<file path="config.mk">
export PLATFORM = asap7
export DESIGN_NAME = lcd_text_refresh_driver_flat
export DESIGN_NICKNAME = d
export VERILOG_FILES = /design/src/rtl/lcd_text_refresh_driver_pkg.sv /design/src/rtl/lcd_text_refresh_driver_if.sv /design/src/rtl/lcd_write_cycle.sv /design/src/rtl/lcd_text_refresh_driver.sv /design/src/flat_wrapper.sv
export SDC_FILE = /design/constraint.sdc
export NUM_CORES = 1
export LEC_CHECK = 0
export ABC_CLOCK_PERIOD_IN_PS = 900
export BUFFER_PORTS_ARGS = -buffer_cell BUFx2_ASAP7_75t_R
export CAP_MARGIN = 10
export CORE_UTILIZATION = 44
export CORNER = BC
export CTS_CLUSTER_SIZE = 20
export DETAILED_ROUTE_END_ITERATION = 8
export GPL_TIMING_DRIVEN = 1
export PLACE_DENSITY = 0.63
export SLEW_MARGIN = 20
export SYNTH_ARGS = -nofsm -noshare
export SYNTH_HDL_FRONTEND = slang
export SYNTH_SLANG_ARGS = --single-unit
</file>
<file path="constraint.sdc">
# times in ps, capacitances in fF
create_clock -name clk -period 900 [get_ports clk]
set_input_delay 270 -clock clk [delete_from_list [all_inputs] [get_ports clk]]
set_output_delay 270 -clock clk [all_outputs]
set_load 1 [all_outputs]
</file>
<file path="src/rtl/lcd_text_refresh_driver_pkg.sv">
// lcd_pkg: shared LCD command bytes, FSM states and helpers for the text refresh driver.
// Build option LCD_CURSOR_BLINK_EN selects the cursor-on/blink DISP_ON command.
package lcd_pkg;
    localparam int LCD_COLS = 16;
    localparam logic [7:0] LCD_CMD_FUNC_SET   = 8'h38;
    localparam logic [7:0] LCD_CMD_DISP_ON    = 8'h0C;
    localparam logic [7:0] LCD_CMD_DISP_BLINK = 8'h0F;
    localparam logic [7:0] LCD_CMD_ENTRY      = 8'h06;
    localparam logic [7:0] LCD_CMD_CLEAR      = 8'h01;
    localparam logic [7:0] LCD_CMD_LINE1      = 8'h80;
    localparam logic [7:0] LCD_CMD_LINE2      = 8'hC0;
`ifdef LCD_CURSOR_BLINK_EN
    localparam logic [7:0] DISP_CMD = LCD_CMD_DISP_BLINK;
`else
    localparam logic [7:0] DISP_CMD = LCD_CMD_DISP_ON;
`endif

    typedef enum logic [3:0] {
        PWR_WAIT, FUNC_SET, DISP_ON, ENTRY, CLEAR, ADDR1, LINE1, ADDR2, LINE2
    } lcd_state_e;

    typedef enum logic [1:0] {PH_IDLE, PH_SETUP, PH_STROBE, PH_HOLD} wc_phase_e;

    function automatic logic is_data(lcd_state_e s);
        return s == LINE1 || s == LINE2;
    endfunction

    function automatic logic [7:0] cmd_byte(lcd_state_e s);
        return s == FUNC_SET ? LCD_CMD_FUNC_SET :
               s == DISP_ON  ? DISP_CMD :
               s == ENTRY    ? LCD_CMD_ENTRY :
               s == CLEAR    ? LCD_CMD_CLEAR :
               s == ADDR1    ? LCD_CMD_LINE1 :
               s == ADDR2    ? LCD_CMD_LINE2 : 8'h00;
    endfunction
endpackage

</file>
<file path="src/rtl/lcd_text_refresh_driver_if.sv">
// lcd_text_refresh_driver_if: character-generator lookup and LCD pin bundle.
interface lcd_text_refresh_driver_if;
    logic [4:0] index;
    logic [7:0] char_in;
    logic       lcd_rs;
    logic       lcd_rw;
    logic       lcd_e;
    logic [7:0] lcd_data;
    logic       init_done;
    logic       frame_done;

    modport master (
        output index, lcd_rs, lcd_rw, lcd_e, lcd_data, init_done, frame_done,
        input  char_in
    );

    modport slave (
        input  index, lcd_rs, lcd_rw, lcd_e, lcd_data, init_done, frame_done,
        output char_in
    );
endinterface

</file>
<file path="src/rtl/lcd_write_cycle.sv">
// lcd_write_cycle: tick-paced SETUP/STROBE/HOLD sequencer for one LCD byte write.
module lcd_write_cycle
    import lcd_pkg::*;
#(
    parameter int WW = 11
) (
    input  logic          clk,
    input  logic          rst,
    input  logic          tick,
    input  logic          start,
    input  logic          rs,
    input  logic [7:0]    data_byte,
    input  logic [WW-1:0] wait_ticks,
    output logic          lcd_e,
    output logic          lcd_rs,
    output logic [7:0]    lcd_data,
    output logic          done
);
    wc_phase_e     phase_q, phase_d;
    logic [WW-1:0] cnt_q, cnt_d, wait_q, wait_d;
    logic [7:0]    data_q, data_d;
    logic          rs_q, rs_d, e_q, e_d, late_q, late_d;

    assign done     = phase_q == PH_HOLD && tick && cnt_q == wait_q - 1'b1;
    assign lcd_e    = e_q;
    assign lcd_rs   = rs_q;
    assign lcd_data = data_q;

    always_comb begin
        phase_d = phase_q;
        cnt_d   = cnt_q;
        wait_d  = wait_q;
        data_d  = data_q;
        rs_d    = rs_q;
        late_d  = phase_q == PH_SETUP;
        // char_in trails index by one clk: re-sample data bytes once SETUP is past its first clk
        if (phase_q == PH_SETUP && late_q && rs_q) data_d = data_byte;
        if (tick) begin
            phase_d = phase_q == PH_SETUP ? PH_STROBE : phase_q == PH_STROBE ? PH_HOLD : phase_q;
            cnt_d   = phase_q == PH_HOLD ? cnt_q + 1'b1 : '0;
        end
        if (done) phase_d = PH_IDLE;
        if (start) begin
            phase_d = PH_SETUP;
            cnt_d   = '0;
            wait_d  = wait_ticks;
            data_d  = data_byte;
            rs_d    = rs;
        end
        e_d = phase_d == PH_STROBE;
    end

    always_ff @(posedge clk or negedge rst) begin
        if (!rst) begin
            phase_q <= PH_IDLE;
            cnt_q   <= '0;
            wait_q  <= '0;
            data_q  <= '0;
            rs_q    <= 1'b0;
            e_q     <= 1'b0;
            late_q  <= 1'b0;
        end else begin
            phase_q <= phase_d;
            cnt_q   <= cnt_d;
            wait_q  <= wait_d;
            data_q  <= data_d;
            rs_q    <= rs_d;
            e_q     <= e_d;
            late_q  <= late_d;
        end
    end
endmodule

</file>
<file path="src/rtl/lcd_text_refresh_driver.sv">
// lcd_text_refresh_driver: HD44780 16x2 init sequencer and endless two-line refresh.
// Build option LCD_CURSOR_BLINK_EN switches DISP_ON to cursor-on/blink (see lcd_pkg).
module lcd_text_refresh_driver
    import lcd_pkg::*;
#(
    parameter int TICK_DIV       = 50,
    parameter int PWR_WAIT_TICKS = 15000,
    parameter int CMD_WAIT_TICKS = 40,
    parameter int CLR_WAIT_TICKS = 1640
) (
    input logic                        clk,
    input logic                        rst,
    lcd_text_refresh_driver_if.master  bus
);
    localparam int WMAX = PWR_WAIT_TICKS > CLR_WAIT_TICKS ? PWR_WAIT_TICKS : CLR_WAIT_TICKS;
    localparam int WW   = $clog2(WMAX + 1);
    localparam int TW   = TICK_DIV > 1 ? $clog2(TICK_DIV) : 1;

    lcd_state_e    state_q, state_d;
    logic [TW-1:0] pre_q, pre_d;
    logic [WW-1:0] pwr_q, pwr_d;
    logic [3:0]    slot_q, slot_d;
    logic [4:0]    index_q, index_d;
    logic          init_q, init_d, frame_q, frame_d;
    logic          tick, start, done, last, wc_rs;
    logic [7:0]    wc_byte;
    logic [WW-1:0] wc_wait;

    assign tick    = pre_q == TW'(TICK_DIV - 1);
    assign pre_d   = tick ? '0 : pre_q + 1'b1;
    assign last    = slot_q == 4'(LCD_COLS - 1);
    assign wc_rs   = is_data(state_d);
    assign wc_byte = wc_rs ? bus.char_in : cmd_byte(state_d);
    assign wc_wait = state_d == CLEAR ? WW'(CLR_WAIT_TICKS) : WW'(CMD_WAIT_TICKS);

    assign bus.index      = index_q;
    assign bus.lcd_rw     = 1'b0;
    assign bus.init_done  = init_q;
    assign bus.frame_done = frame_q;

    always_comb begin
        state_d = state_q;
        pwr_d   = pwr_q;
        slot_d  = slot_q;
        index_d = index_q;
        init_d  = init_q;
        frame_d = 1'b0;
        start   = 1'b0;
        if (state_q == PWR_WAIT) begin
            pwr_d = tick ? pwr_q + 1'b1 : pwr_q;
            start = tick && pwr_q == WW'(PWR_WAIT_TICKS - 1);
            if (start) state_d = FUNC_SET;
        end else if (done) begin
            start   = 1'b1;
            state_d = (state_q == LINE2 && last) ? ADDR1 :
                      (is_data(state_q) && !last) ? state_q : lcd_state_e'(state_q + 4'd1);
            slot_d  = (is_data(state_q) && !last) ? slot_q + 1'b1 : '0;
            init_d  = init_q || state_q == CLEAR;
            frame_d = state_q == LINE2 && last;
            // index moves only when a write is issued; line starts reload it explicitly
            index_d = state_d == ADDR1 ? 5'd0 :
                      state_d == ADDR2 ? 5'd16 :
                      is_data(state_d) ? {state_d == LINE2, slot_d} : index_q;
        end
    end

    always_ff @(posedge clk or negedge rst) begin
        if (!rst) begin
            state_q <= PWR_WAIT;
            pre_q   <= '0;
            pwr_q   <= '0;
            slot_q  <= '0;
            index_q <= '0;
            init_q  <= 1'b0;
            frame_q <= 1'b0;
        end else begin
            state_q <= state_d;
            pre_q   <= pre_d;
            pwr_q   <= pwr_d;
            slot_q  <= slot_d;
            index_q <= index_d;
            init_q  <= init_d;
            frame_q <= frame_d;
        end
    end

    lcd_write_cycle #(.WW(WW)) u_wc (
        .clk        (clk),
        .rst        (rst),
        .tick       (tick),
        .start      (start),
        .rs         (wc_rs),
        .data_byte  (wc_byte),
        .wait_ticks (wc_wait),
        .lcd_e      (bus.lcd_e),
        .lcd_rs     (bus.lcd_rs),
        .lcd_data   (bus.lcd_data),
        .done       (done)
    );
endmodule

</file>
<file path="src/flat_wrapper.sv">
// flat-port wrapper written by rule: the top's interface ports become plain ports
module lcd_text_refresh_driver_flat import lcd_pkg::*;
#(
    parameter int TICK_DIV       = 50,
    parameter int PWR_WAIT_TICKS = 15000,
    parameter int CMD_WAIT_TICKS = 40,
    parameter int CLR_WAIT_TICKS = 1640
)
  (clk, rst, bus_index, bus_lcd_rs, bus_lcd_rw, bus_lcd_e, bus_lcd_data, bus_init_done, bus_frame_done, bus_char_in);
  lcd_text_refresh_driver_if bus_i ();
  input logic clk;
  input logic rst;
  output wire logic [$bits(bus_i.index)-1:0] bus_index;
  output wire logic [$bits(bus_i.lcd_rs)-1:0] bus_lcd_rs;
  output wire logic [$bits(bus_i.lcd_rw)-1:0] bus_lcd_rw;
  output wire logic [$bits(bus_i.lcd_e)-1:0] bus_lcd_e;
  output wire logic [$bits(bus_i.lcd_data)-1:0] bus_lcd_data;
  output wire logic [$bits(bus_i.init_done)-1:0] bus_init_done;
  output wire logic [$bits(bus_i.frame_done)-1:0] bus_frame_done;
  input wire logic [$bits(bus_i.char_in)-1:0] bus_char_in;
  assign bus_index = bus_i.index;
  assign bus_lcd_rs = bus_i.lcd_rs;
  assign bus_lcd_rw = bus_i.lcd_rw;
  assign bus_lcd_e = bus_i.lcd_e;
  assign bus_lcd_data = bus_i.lcd_data;
  assign bus_init_done = bus_i.init_done;
  assign bus_frame_done = bus_i.frame_done;
  assign bus_i.char_in = bus_char_in;
  lcd_text_refresh_driver #(.TICK_DIV(TICK_DIV), .PWR_WAIT_TICKS(PWR_WAIT_TICKS), .CMD_WAIT_TICKS(CMD_WAIT_TICKS), .CLR_WAIT_TICKS(CLR_WAIT_TICKS)) u_core (.clk(clk), .rst(rst), .bus(bus_i));
endmodule
</file>
; ---- Word level (Yosys, flattened, before mapping)
; Index checks and enable logic that the tools add are counted.
[word_totals]
ff_bits = 76
elab_cells = 95
[op_classes]
n_addsub = 6
n_eq_ne = 23
mux = 32
bitwise = 1
reduce_logical = 19
[ops]
columns = op, count
row1 = $mux 8, 9
row2 = $mux 14, 3
row3 = $eq 4x3->1 const B, 9
row4 = $add 14x1->14 const B, 2
row5 = $mux 4, 6
row6 = $eq 4x4->1 const B, 4
row7 = $mux 5, 3
row8 = $eq 14x14->1, 1
row9 = $eq 14x14->1 const B, 1
row10 = $sub 14x1->14 const B, 1
row11 = $mux 11, 1
row12 = $mux 2, 5
row13 = $add 4x1->4 const B, 2
row14 = $eq 4x2->1 const B, 2
row15 = $logic_and 1x1->1, 7
row16 = $add 6x1->6 const B, 1
row17 = $eq 2x2->1 const B, 3
row18 = $eq 6x6->1 const B, 1
row19 = $mux 6, 1
row20 = $eq 4x1->1 const B, 1
row21 = $logic_not 4->1, 1
row22 = $logic_or 1x1->1, 4
row23 = $mux 1, 4
row24 = $reduce_and 2->1, 2
row25 = 6 further kinds, 7

; ---- Longest topological paths before layout
; Gate-level depths: netlist of run 1.
[depth]
ltp_word = 17
ltp_mapped = 12
ltp_nobuf = 9

; ---- Cells and area by module
; Synthesis of run 1 repeated with hierarchy kept, for this count alone.
[unflattened]
hier_cells = 443
hier_area_um2 = 63.773
[by_module_without_submodules]
columns = module, instances, cells_per_inst, area_per_inst_um2
row1 = lcd_write_cycle, 1, 235, 33.621
row2 = lcd_text_refresh_driver, 1, 208, 30.151

; ---- Least setup slack after synthesis of run 1
; No wires, ideal clock.
[synth_timing]
path_type = reg2out
from = reg u_core.index_q[4] (netlist: u_core.bus.index[4])
to = out bus_index[4]
arrival_time_ps = 51.1
setup_slack_ps = 578.9
path_stages_with_launch = 2
path_cell_list = DFFASRHQNx1 -> INVx1
[synth_rtl]
columns = item, line
row1 = from (decl), lcd_text_refresh_driver.sv:23  ; logic [4:0] index_q, index_d;
row2 = from (signal assigned), lcd_text_refresh_driver.sv:81  ; index_q <= index_d;
row3 = to (decl), flat_wrapper.sv:13  ; output wire logic [$bits(bus_i.index)-1:0] bus_index;
; No word-level cell between the ends.

; ---- Worst setup path in the final report of run 1
[layout_timing]
from = reg u_core.u_wc.rs_q (netlist: u_core.u_wc.lcd_rs)
to = out bus_lcd_rs
[layout_rtl]
columns = item, line
row1 = from (decl), lcd_write_cycle.sv:22  ; logic rs_q, rs_d, e_q, e_d, late_q, late_d;
row2 = from (signal assigned), lcd_write_cycle.sv:67  ; rs_q <= rs_d;
row3 = to (decl), flat_wrapper.sv:14  ; output wire logic [$bits(bus_i.lcd_rs)-1:0] bus_lcd_rs;
; No word-level cell between the ends.

==> results.py, run 1 <==
metrics = {
    "sta": {
        "clock_skew_ps": 2.98,
        "report.final.setup_viol": 0,
        "finalMaxSlewViolations": 0,
        "max-slew-margin-rel_pct": 33.7,
        "fin_hold_ws_ps": 39.3,
        "rsz0062_at_grt": "no",
        "period_needed_ps": 388,
        "finalWorstSetupSlack_ps": 512,
        "hold_viol": 0,
        "fmax_ghz": 2.58,
        "tns_ps": 0,
        "worst_slew_pin_slew_ps": 212,
        "period_share_pct": 43.1,
    },
    "drt": {
        "finalWirelength_um": 889,
        "wl_m2_um": 354,
        "remaining_drc_errors": 0,
        "antenna_left": 0,
        "routedWlPerCell_um": 1.66,
        "drtPass1Iterations": 4,
        "drt-initial-drc-count": 120,
        "m4WireLength_um": 58,
        "wl_m3_um": 450,
        "vias": 3494,
        "via_per_inst": 6.53,
    },
    "power_and_ir_drop": {
        "total_power_uw": 143,
        "switching_share_pct": 33.5,
        "leakagePower_nw": 29.3,
        "powerDensity_nw_per_um2": 2390,
        "peakVddDrop_mv": 1.50,
        "comb_power_share_pct": 3.8,
        "clkPwrFrac_pct": 54.9,
        "p_int_uw": 95.3,
        "power_frac_seq_pct": 41.3,
        "p_sw_uw": 48.1,
    },
    "worst_setup_path": {
        "worst-setup-path-type": "reg2out",
        "arrival_ps": 118,
        "worstSetupEndpointType": "output pin",
        "path_max_fanout": 2,
        "critPathRequiredTime_ps": 630,
        "startpoint_type": "flip-flop",
    },
    "synth": {
        "ys_seq_elements": 64,
        "yosys_warnings": 1,
        "synth_area_per_cell_um2": 0.145,
        "synth_cells": 366,
        "syn_area_um2": 52.9,
        "yosys.area.top_type": "DFFASRHQNx1",
        "synth_top_area_share_pct": 45.9,
        "seq_area_frac_synth_pct": 45.9,
        "ys_types": 38,
        "synth_area_leaders": "DFFASRHQNx1, AND3x1, AND2x2",
    },
    "clock_network": {
        "post_cts_resized": 0,
        "cts_setup_buffers": 0,
        "cts_buffer_depth": 2,
        "cts_max_level": 3,
        "path_clk_slew_ps": 17,
        "insertion_delay_ps": 47,
        "cts_hold_buf": 0,
        "cts.sinks": 64,
        "clockRootBuffer": "BUFx4",
        "cts_buffers": 9,
        "cts_tree": "built",
    },
    "floorplan": {
        "row_count": 40,
        "dieWidth_um": 13.0,
        "initial_core_util_pct": 44.9,
        "core_um2": 118,
        "die_h_um": 13.0,
        "dieArea_um2": 168,
        "design.portCount": 28,
    },
    "final_layout": {
        "finalNonFillerCells": 535,
        "areaGrowthSynthToFinish_pct": 13.6,
        "final_cell_area_um2": 60.1,
        "utilization_pct": 51.0,
        "drive_above_1_share_pct": 24.8,
        "fin_nets": 460,
        "n_fill_cell": 639,
        "diodes": 0,
    },
    "min_path": {
        "holdCritPathClass": "reg2reg",
    },
    "job": {
        "maxCapViolCount": 0,
    },
    "grt": {
        "grt.overflow.total": 0,
        "grt_pass1_wl_um": 1530,
        "grt_pass1_vias": 3368,
        "grt_max_degree": 65,
        "grtUsageTotal_pct": 6.98,
    },
    "placement": {
        "routabilityCongestion": 0.535,
        "dp_cells": 519,
        "placed_area_um2": 58.5,
        "dp_slack_ps": 551,
        "dpl.hpwl_um": 649,
        "port_buffers": 26,
    },
    "status": {
        "status": "finished, final reports clean",
    },
}
==> layout by cell type (no fill, tap or decap), types with 6 or more instances in the layout <==
cell         Yosys  final
NOR2x1           9      9
AND4x1           7      7
OA21x2          10     10
OR3x1           20     20
OR5x1            6      6
BUFx2           10     26
AO21x1          23     23
AND5x1           8      8
OAI21x1         10     10
OR4x1           17     17
XOR2x2          11     11
NAND2x1         23     23
BUFx4            0      9
OR2x2            7      7
DFFASRHQNx1     64     64
INVx1           43     43
AND3x1          31     31
TIEHIx1          1     64
AND2x2          25     25
==> layer usage <==
metal | global-route usage (%) | share of wire [%]
M7 | 0 | 0
M6 | 0 | 0
M5 | 2.84 | 2.9
M4 | 1.65 | 6.5
M3 | 14.2 | 51
M2 | 15.6 | 40
==> registers in the layout (all words and copies together) (netlist names), 4 cells and up <==
name                  count
u_core.u_wc.cnt_q        14
u_core.slot_q             4
u_core.pwr_q             14
u_core.bus.index          5
u_core.state_q            4
u_core.pre_q              6
u_core.u_wc.lcd_data      8
==> kinds of logic (layout without fill, tap and decap cells) <==
family / after synthesis / after routing / share of synthesized area, %
and+or+nand+nor: 160 / 160 / 28.7
DFF: 64 / 64 / 45.9
AOI/OAI and AO/OA: 62 / 62 / 13.5
buffers and inverters: 60 / 86 / 6.37
xor gates and xnor gates: 17 / 17 / 5.18
other: 2 / 65 / 0.165
adders and majority gates: 1 / 1 / 0.248
==> critical path, stage by stage (launching register included) <==
cell	delay, ps
DFFASRHQNx1	44
INVx1	12
BUFx2	16
==> final timing paths <==
| path | start | endpoint | slack (ps) | cells past startpoint |
|---|---|---|---|---|
| max in group asynchronous | rst | u_core.u_wc.cnt_q[4] | 595 | 1 |
| worst max register to register | u_core.pre_q[0] | u_core.u_wc.lcd_data[1] | 562 | 8 |
| min in group asynchronous | rst | u_core.bus.index[1] | 265 | 1 |
| worst max-delay path | u_core.u_wc.lcd_rs | bus_lcd_rs | 512 | 2 |
| worst min-delay path | u_core.bus.index[4] | u_core.bus.index[4] | 39 | 1 |
| worst min register to register | u_core.bus.index[4] | u_core.bus.index[4] | 39 | 1 |
==> power by group through the flow <==
stage / Sequential (mW) / Combinational [mW] / Clock [mW]
6_report: 0.0592 / 0.00550 / 0.0787
2_1_floorplan: 0.0610 / 0.00261 / 0
3_3_place_gp: 0.0610 / 0.00543 / 0
3_5_place_dp: 0.0610 / 0.00548 / 0
4_1_cts: 0.0592 / 0.00548 / 0.0803
5_1_grt: 0.0592 / 0.00611 / 0.0837
==> cell usage after synthesis (all sizes together) <==
cell type	count
DFFASRHQN	64
INV	44
AND3	32
AND2	26
NAND2	24
AO21	23
OR3	20
OR4	17
BUF	16
XOR2	11
OA21	10
OAI21	10
NOR2	9
AND5	8
AND4	7
OR2	7
OR5	6
XNOR2	6
AO221	4
AOI211	3
NAND3	3
OA22	3
AO211	2
AO32	2
AOI21	2
OA211	2
MAJ	1
NOR3	1
OA31	1
TIEHI	1
TIELO	1
==> area by class of cell <==
class / instances / area, um2 / share of cell area, %
multi-input cells: 240 / 25.2 / 41.9
clock buffers: 10 / 1.15 / 1.92
flip-flops and latches: 64 / 24.3 / 40.4
inverters: 44 / 1.94 / 3.23
well taps: 80 / 2.33 / 3.88
clock inverters: 6 / 0.510 / 0.849
tie cells: 65 / 2.84 / 4.73
repair buffers: 26 / 1.90 / 3.15
No activity file was read; power rests on OpenSTA's default activity.
==> run 2, diff against run 1 <==
- ABC_CLOCK_PERIOD_IN_PS: 900 -> 370
- clock period: 900 -> 370 ps (I/O delays scaled with it)
==> results.py, run 2 (synthesized netlist as in run 1, its figures left out) <==
metrics = {
    "final_layout": {
        "final_cell_area_um2": 60.8,
        "areaGrowthSynthToFinish_pct": 14.9,
        "drive_above_1_share_pct": 25.2,
        "mostFrequentLayoutCells": "DFFASRHQNx1, TIEHIx1, INVx1",
        "diodes": 0,
        "fin_nets": 462,
    },
    "worst_setup_path": {
        "worst-setup-path-type": "reg2reg",
        "reg2reg_to": "u_core.u_wc.lcd_data[1]",
        "critPathRequiredTime_ps": 403,
        "rr_startpoint": "u_core.pre_q[4]",
        "r2r.worst_path.cells": 8,
        "reg2reg_slack_ps": 48,
        "startpoint_type": "flip-flop",
        "worstSetupEndpointType": "flip-flop",
        "path_max_fanout": 15,
        "arrival_ps": 354,
    },
    "clock_network": {
        "path_clk_slew_ps": 16,
        "clockRootBuffer": "BUFx4",
        "cts_buffers": 9,
        "insertion_delay_ps": 46,
        "cts.sinks": 64,
        "cts_max_level": 3,
        "cts_buffer_depth": 2,
        "cts_hold_buf": 0,
        "cts_tree": "built",
        "cts_setup_buffers": 0,
        "post_cts_resized": 0,
    },
    "job": {
        "maxCapViolCount": 0,
    },
    "drt": {
        "routedWlPerCell_um": 1.66,
        "drt-initial-drc-count": 89,
        "via_per_inst": 6.66,
        "remaining_drc_errors": 0,
        "antenna_left": 0,
        "drtPass1Iterations": 4,
        "finalWirelength_um": 894,
        "vias": 3575,
    },
    "power_and_ir_drop": {
        "p_sw_uw": 103,
        "switching_share_pct": 25.9,
        "p_int_uw": 295,
        "comb_power_share_pct": 3.3,
        "peakVddDrop_mv": 3.10,
        "powerDensity_nw_per_um2": 6550,
        "power_frac_seq_pct": 36.3,
        "clkPwrFrac_pct": 60.4,
        "leakagePower_nw": 30.1,
    },
    "status": {
        "status": "finished, final reports clean",
    },
    "sta": {
        "period_share_pct": 87.0,
        "clock_skew_ps": 2.69,
        "worst_slew_pin_slew_ps": 211,
        "hold_viol": 0,
        "max-slew-margin-rel_pct": 34.1,
        "period_needed_ps": 322,
        "rsz0062_at_grt": "no",
        "tns_ps": 0,
        "report.final.setup_viol": 0,
        "finalMaxSlewViolations": 0,
        "fmax_ghz": 3.11,
    },
    "floorplan": {
        "design.portCount": 28,
        "die_h_um": 13.0,
        "initial_core_util_pct": 44.9,
        "core_um2": 118,
        "dieWidth_um": 13.0,
        "dieArea_um2": 168,
        "row_count": 40,
    },
    "min_path": {
        "hold-path-endpoint": "u_core.bus.index[4]",
        "hold_path_depth": 1,
        "holdCritPathClass": "reg2reg",
        "hp-start": "u_core.bus.index[4]",
    },
    "placement": {
        "routabilityCongestion": 0.546,
        "port_buffers": 26,
        "placed_area_um2": 58.6,
        "dpl.hpwl_um": 657,
    },
    "grt": {
        "grt_max_degree": 65,
        "grtUsageTotal_pct": 6.92,
        "grt_pass1_wl_um": 1500,
        "grt_pass1_vias": 3251,
        "grt.overflow.total": 0,
    },
}
run 2: cell types whose count changed in the layout (fill, tap and decap cells not counted), sizes merged:
cell  previous run  this run
BUF             36        44
INV             50        44
run 2: routing by layer:
layer	up-vias	routed length (um)	track usage, %
M1	1376	-	-
M2	2029	352	16.0
M3	141	455	13.7
M4	29	68	2.08
M5	0	18	2.35
M6	0	0	0
M7	-	0	0
run 2: worst max path at each step:
stage          cells past startpoint       startpoint                      end  slack, ps
2_1_floorplan                      9  u_core.pre_q[0]    u_core.u_wc.cnt_q[12]         69
6_report                           8  u_core.pre_q[4]  u_core.u_wc.lcd_data[1]         48
3_5_place_dp                       8  u_core.pre_q[4]  u_core.u_wc.lcd_data[1]         53
5_1_grt                            8  u_core.pre_q[4]  u_core.u_wc.lcd_data[1]         39
4_1_cts                            8  u_core.pre_q[4]  u_core.u_wc.lcd_data[1]         49
3_3_place_gp                       8  u_core.pre_q[4]  u_core.u_wc.lcd_data[1]         57
run 2: layout make-up:
type	count	area (um2)
Tap cell	80	2.33
Timing Repair Buffer	28	2.07
Tie cell	65	2.84
Sequential cell	64	24.3
Multi-Input combinational cell	240	25.2
Clock buffer	16	2.17
Fill cell	611	57.0
Inverter	44	1.94
run 2: worst max-delay path, cell delays in order (launching register included):
cell and delay [ps]:
DFFASRHQNx1 55, OR2x2 27, OR3x1 43, OR4x1 36
OR5x1 52, AND2x4 25, NAND2x2 22, AND4x1 27
AO211x2 18
run 2: power by group through the flow:
stage               sequential (mW)  clock, mW  combinational, mW
finish                        0.144      0.241             0.0133
global route                  0.144      0.252             0.0146
CTS                           0.144      0.245             0.0133
detailed placement            0.148          0             0.0133
global placement              0.148          0             0.0133
floorplan                     0.148          0            0.00631
run 2: per-stage QoR:
stage | setup slack (ps) | hold slack, ps | utilization, % | power, mW | instances
final | 48.3 | 39.8 | 51.6 | 0.398 | 537
after global placement | 56.6 | 39.5 | 49.8 | 0.162 | 521
after CTS | 49.2 | 40.5 | 51.6 | 0.402 | 537
after floorplan | 69.0 | 31.8 | - | 0.155 | 429
after global routing | 38.6 | 41.6 | 51.6 | 0.411 | 537
after detailed placement | 53.3 | 40.3 | 49.8 | 0.162 | 521
==> run 3, diff against run 2 <==
- ABC_AREA: default -> 1
- CTS_BUF_LIST: default -> BUFx4_ASAP7_75t_R BUFx8_ASAP7_75t_R
==> results.py, run 3 <==
metrics = {
    "status": {
        "status": "finished, final reports clean",
    },
    "final_layout": {
        "drive_above_1_share_pct": 25.1,
        "utilization_pct": 50.8,
        "mostFrequentLayoutCells": "DFFASRHQNx1, TIEHIx1, INVx1",
        "finalNonFillerCells": 627,
        "areaGrowthSynthToFinish_pct": 12.2,
        "diodes": 0,
        "final_cell_area_um2": 70.0,
        "fin_nets": 546,
    },
    "power_and_ir_drop": {
        "powerDensity_nw_per_um2": 4950,
        "leakagePower_nw": 36.9,
        "peakVddDrop_mv": 1.81,
        "total_power_uw": 346,
    },
    "grt": {
        "gr-max-usage-layer": "M2",
        "grt_pass1_vias": 3690,
        "grtUsageTotal_pct": 6.83,
        "gr-usage-m3_pct": 13.6,
        "grt_max_degree": 40,
        "grtUsagem4_pct": 1.83,
        "grt_use_m2_pct": 15.5,
        "grt_pass1_wl_um": 1710,
        "grt.overflow.total": 0,
    },
    "clock_network": {
        "cts_buffer_depth": 2,
        "cts_setup_buffers": 0,
        "cts_tree": "built",
        "cts_hold_buf": 0,
        "cts_max_level": 3,
        "cts.sinks": 64,
        "cts_buffers": 9,
        "clockRootBuffer": "BUFx4",
        "path_clk_slew_ps": 15,
        "post_cts_resized": 0,
        "insertion_delay_ps": 47,
    },
    "worst_setup_path": {
        "worstSetupEndpointType": "flip-flop",
        "path_max_fanout": 11,
        "startpoint_type": "flip-flop",
        "worst-setup-path-type": "reg2reg",
        "arrival_ps": 340,
        "critPathRequiredTime_ps": 402,
    },
    "sta": {
        "fin_hold_ws_ps": 38.8,
        "rsz0062_at_grt": "no",
        "finalMaxSlewViolations": 0,
        "hold_viol": 0,
        "finalWorstSetupSlack_ps": 62.0,
        "tns_ps": 0,
        "report.final.setup_viol": 0,
        "fmax_ghz": 3.25,
        "max-slew-margin-rel_pct": 69.4,
        "period_needed_ps": 308,
        "period_share_pct": 83.2,
        "clock_skew_ps": 3.09,
        "worst_slew_pin_slew_ps": 98.0,
    },
    "floorplan": {
        "die_h_um": 13.9,
        "row_count": 43,
        "design.portCount": 28,
        "core_um2": 138,
        "initial_core_util_pct": 45.3,
        "dieWidth_um": 13.9,
        "dieArea_um2": 193,
    },
    "synth": {
        "ys_types": 37,
        "synth_area_leaders": "DFFASRHQNx1, NOR2x1, NAND2x1",
        "syn_area_um2": 62.4,
        "seq_area_frac_synth_pct": 38.9,
        "synth_area_per_cell_um2": 0.140,
        "synth_common_cells": "DFFASRHQNx1, INVx1, NOR2x1, NAND2x1, AOI21x1",
        "ys_seq_elements": 64,
        "ys.flop_type": "DFFASRHQNx1",
        "synthArstFlopShare_pct": 100,
        "synth_cells": 446,
        "synth.most_common_cell": "DFFASRHQNx1",
        "yosys_warnings": 1,
        "synth_top_area_share_pct": 38.9,
        "yosys.area.top_type": "DFFASRHQNx1",
    },
    "min_path": {
        "holdCritPathClass": "reg2reg",
    },
    "drt": {
        "drt-initial-drc-count": 45,
        "drtPass1Iterations": 4,
        "remaining_drc_errors": 0,
        "vias": 3869,
        "finalWirelength_um": 1000,
        "routedWlPerCell_um": 1.60,
        "antenna_left": 0,
        "via_per_inst": 6.17,
    },
    "placement": {
        "dp_slack_ps": 65.8,
        "placed_area_um2": 68.5,
        "dp_cells": 611,
        "port_buffers": 26,
        "routabilityCongestion": 0.550,
        "dpl.hpwl_um": 781,
    },
    "job": {
        "maxCapViolCount": 0,
    },
}
==> run 3: cell types whose count changed in the layout (fill, tap and decap cells not counted), sizes merged, moves of 5 or more <==
cell | previous run | this run
AND2 | 26 | 21
AND3 | 32 | 19
AOI21 | 2 | 29
INV | 44 | 72
NAND2 | 24 | 51
NAND3 | 3 | 19
NOR2 | 9 | 62
OA21 | 10 | 5
OAI21 | 10 | 22
OR3 | 20 | 0
OR4 | 17 | 3
OR5 | 6 | 1
XOR2 | 11 | 20
==> run 3: where the power goes <==
part	internal [mW]	switching, mW
combinational	0.00221	0.0124
clock	0.0859	0.0911
sequential	0.155	0
total	0.243	0.103
==> run 3: final cells by class <==
cell class | instances | area [um2]
clock buffers | 12 | 1.30
well taps | 86 | 2.51
flip-flops and latches | 64 | 24.3
repair buffers | 28 | 2.13
clock inverters | 4 | 0.233
inverters | 68 | 3.15
tie cells | 65 | 2.84
multi-input cells | 300 | 33.6
fillers | 744 | 67.9
==> run 3: final timing paths <==
path | from | end | slack [ps] | cells past startpoint
max in group asynchronous | rst | u_core.u_wc.cnt_q[4] | 236 | 2
worst max-delay path | u_core.u_wc.wait_q[5] | u_core.bus.index[1] | 62 | 9
worst max register to register | u_core.u_wc.wait_q[5] | u_core.bus.index[1] | 62 | 9
worst min register to register | u_core.bus.index[0] | u_core.bus.index[0] | 39 | 1
min in group asynchronous | rst | u_core.u_wc.lcd_data[6] | 73 | 1
worst min-delay path | u_core.bus.index[0] | u_core.bus.index[0] | 39 | 1
==> run 3: cells by family after synthesis <==
logic type | Yosys count | synth area share, %
buf+inv | 80 | 7.17
compound gates | 84 | 14.9
other cells | 2 | 0.140
flops | 64 | 38.9
xor+xnor | 24 | 6.17
simple gates | 192 | 32.8
==> run 3: metal layers <==
metal	share of wire, %	wire [um]
M2	41	414
M3	50	505
M4	5.8	58
M5	2.7	27
M6	0	0
M7	0	0
==> run 3: worst max-delay path, stage by stage (launching register included) <==
cell and delay (ps):
DFFASRHQNx1 80, AND2x4 33, NAND2x2 11, NAND2x1 7
OA211x2 27, AND3x1 22, NAND2x1 21, INVx1 39
AND2x2 38, OAI21x1 11
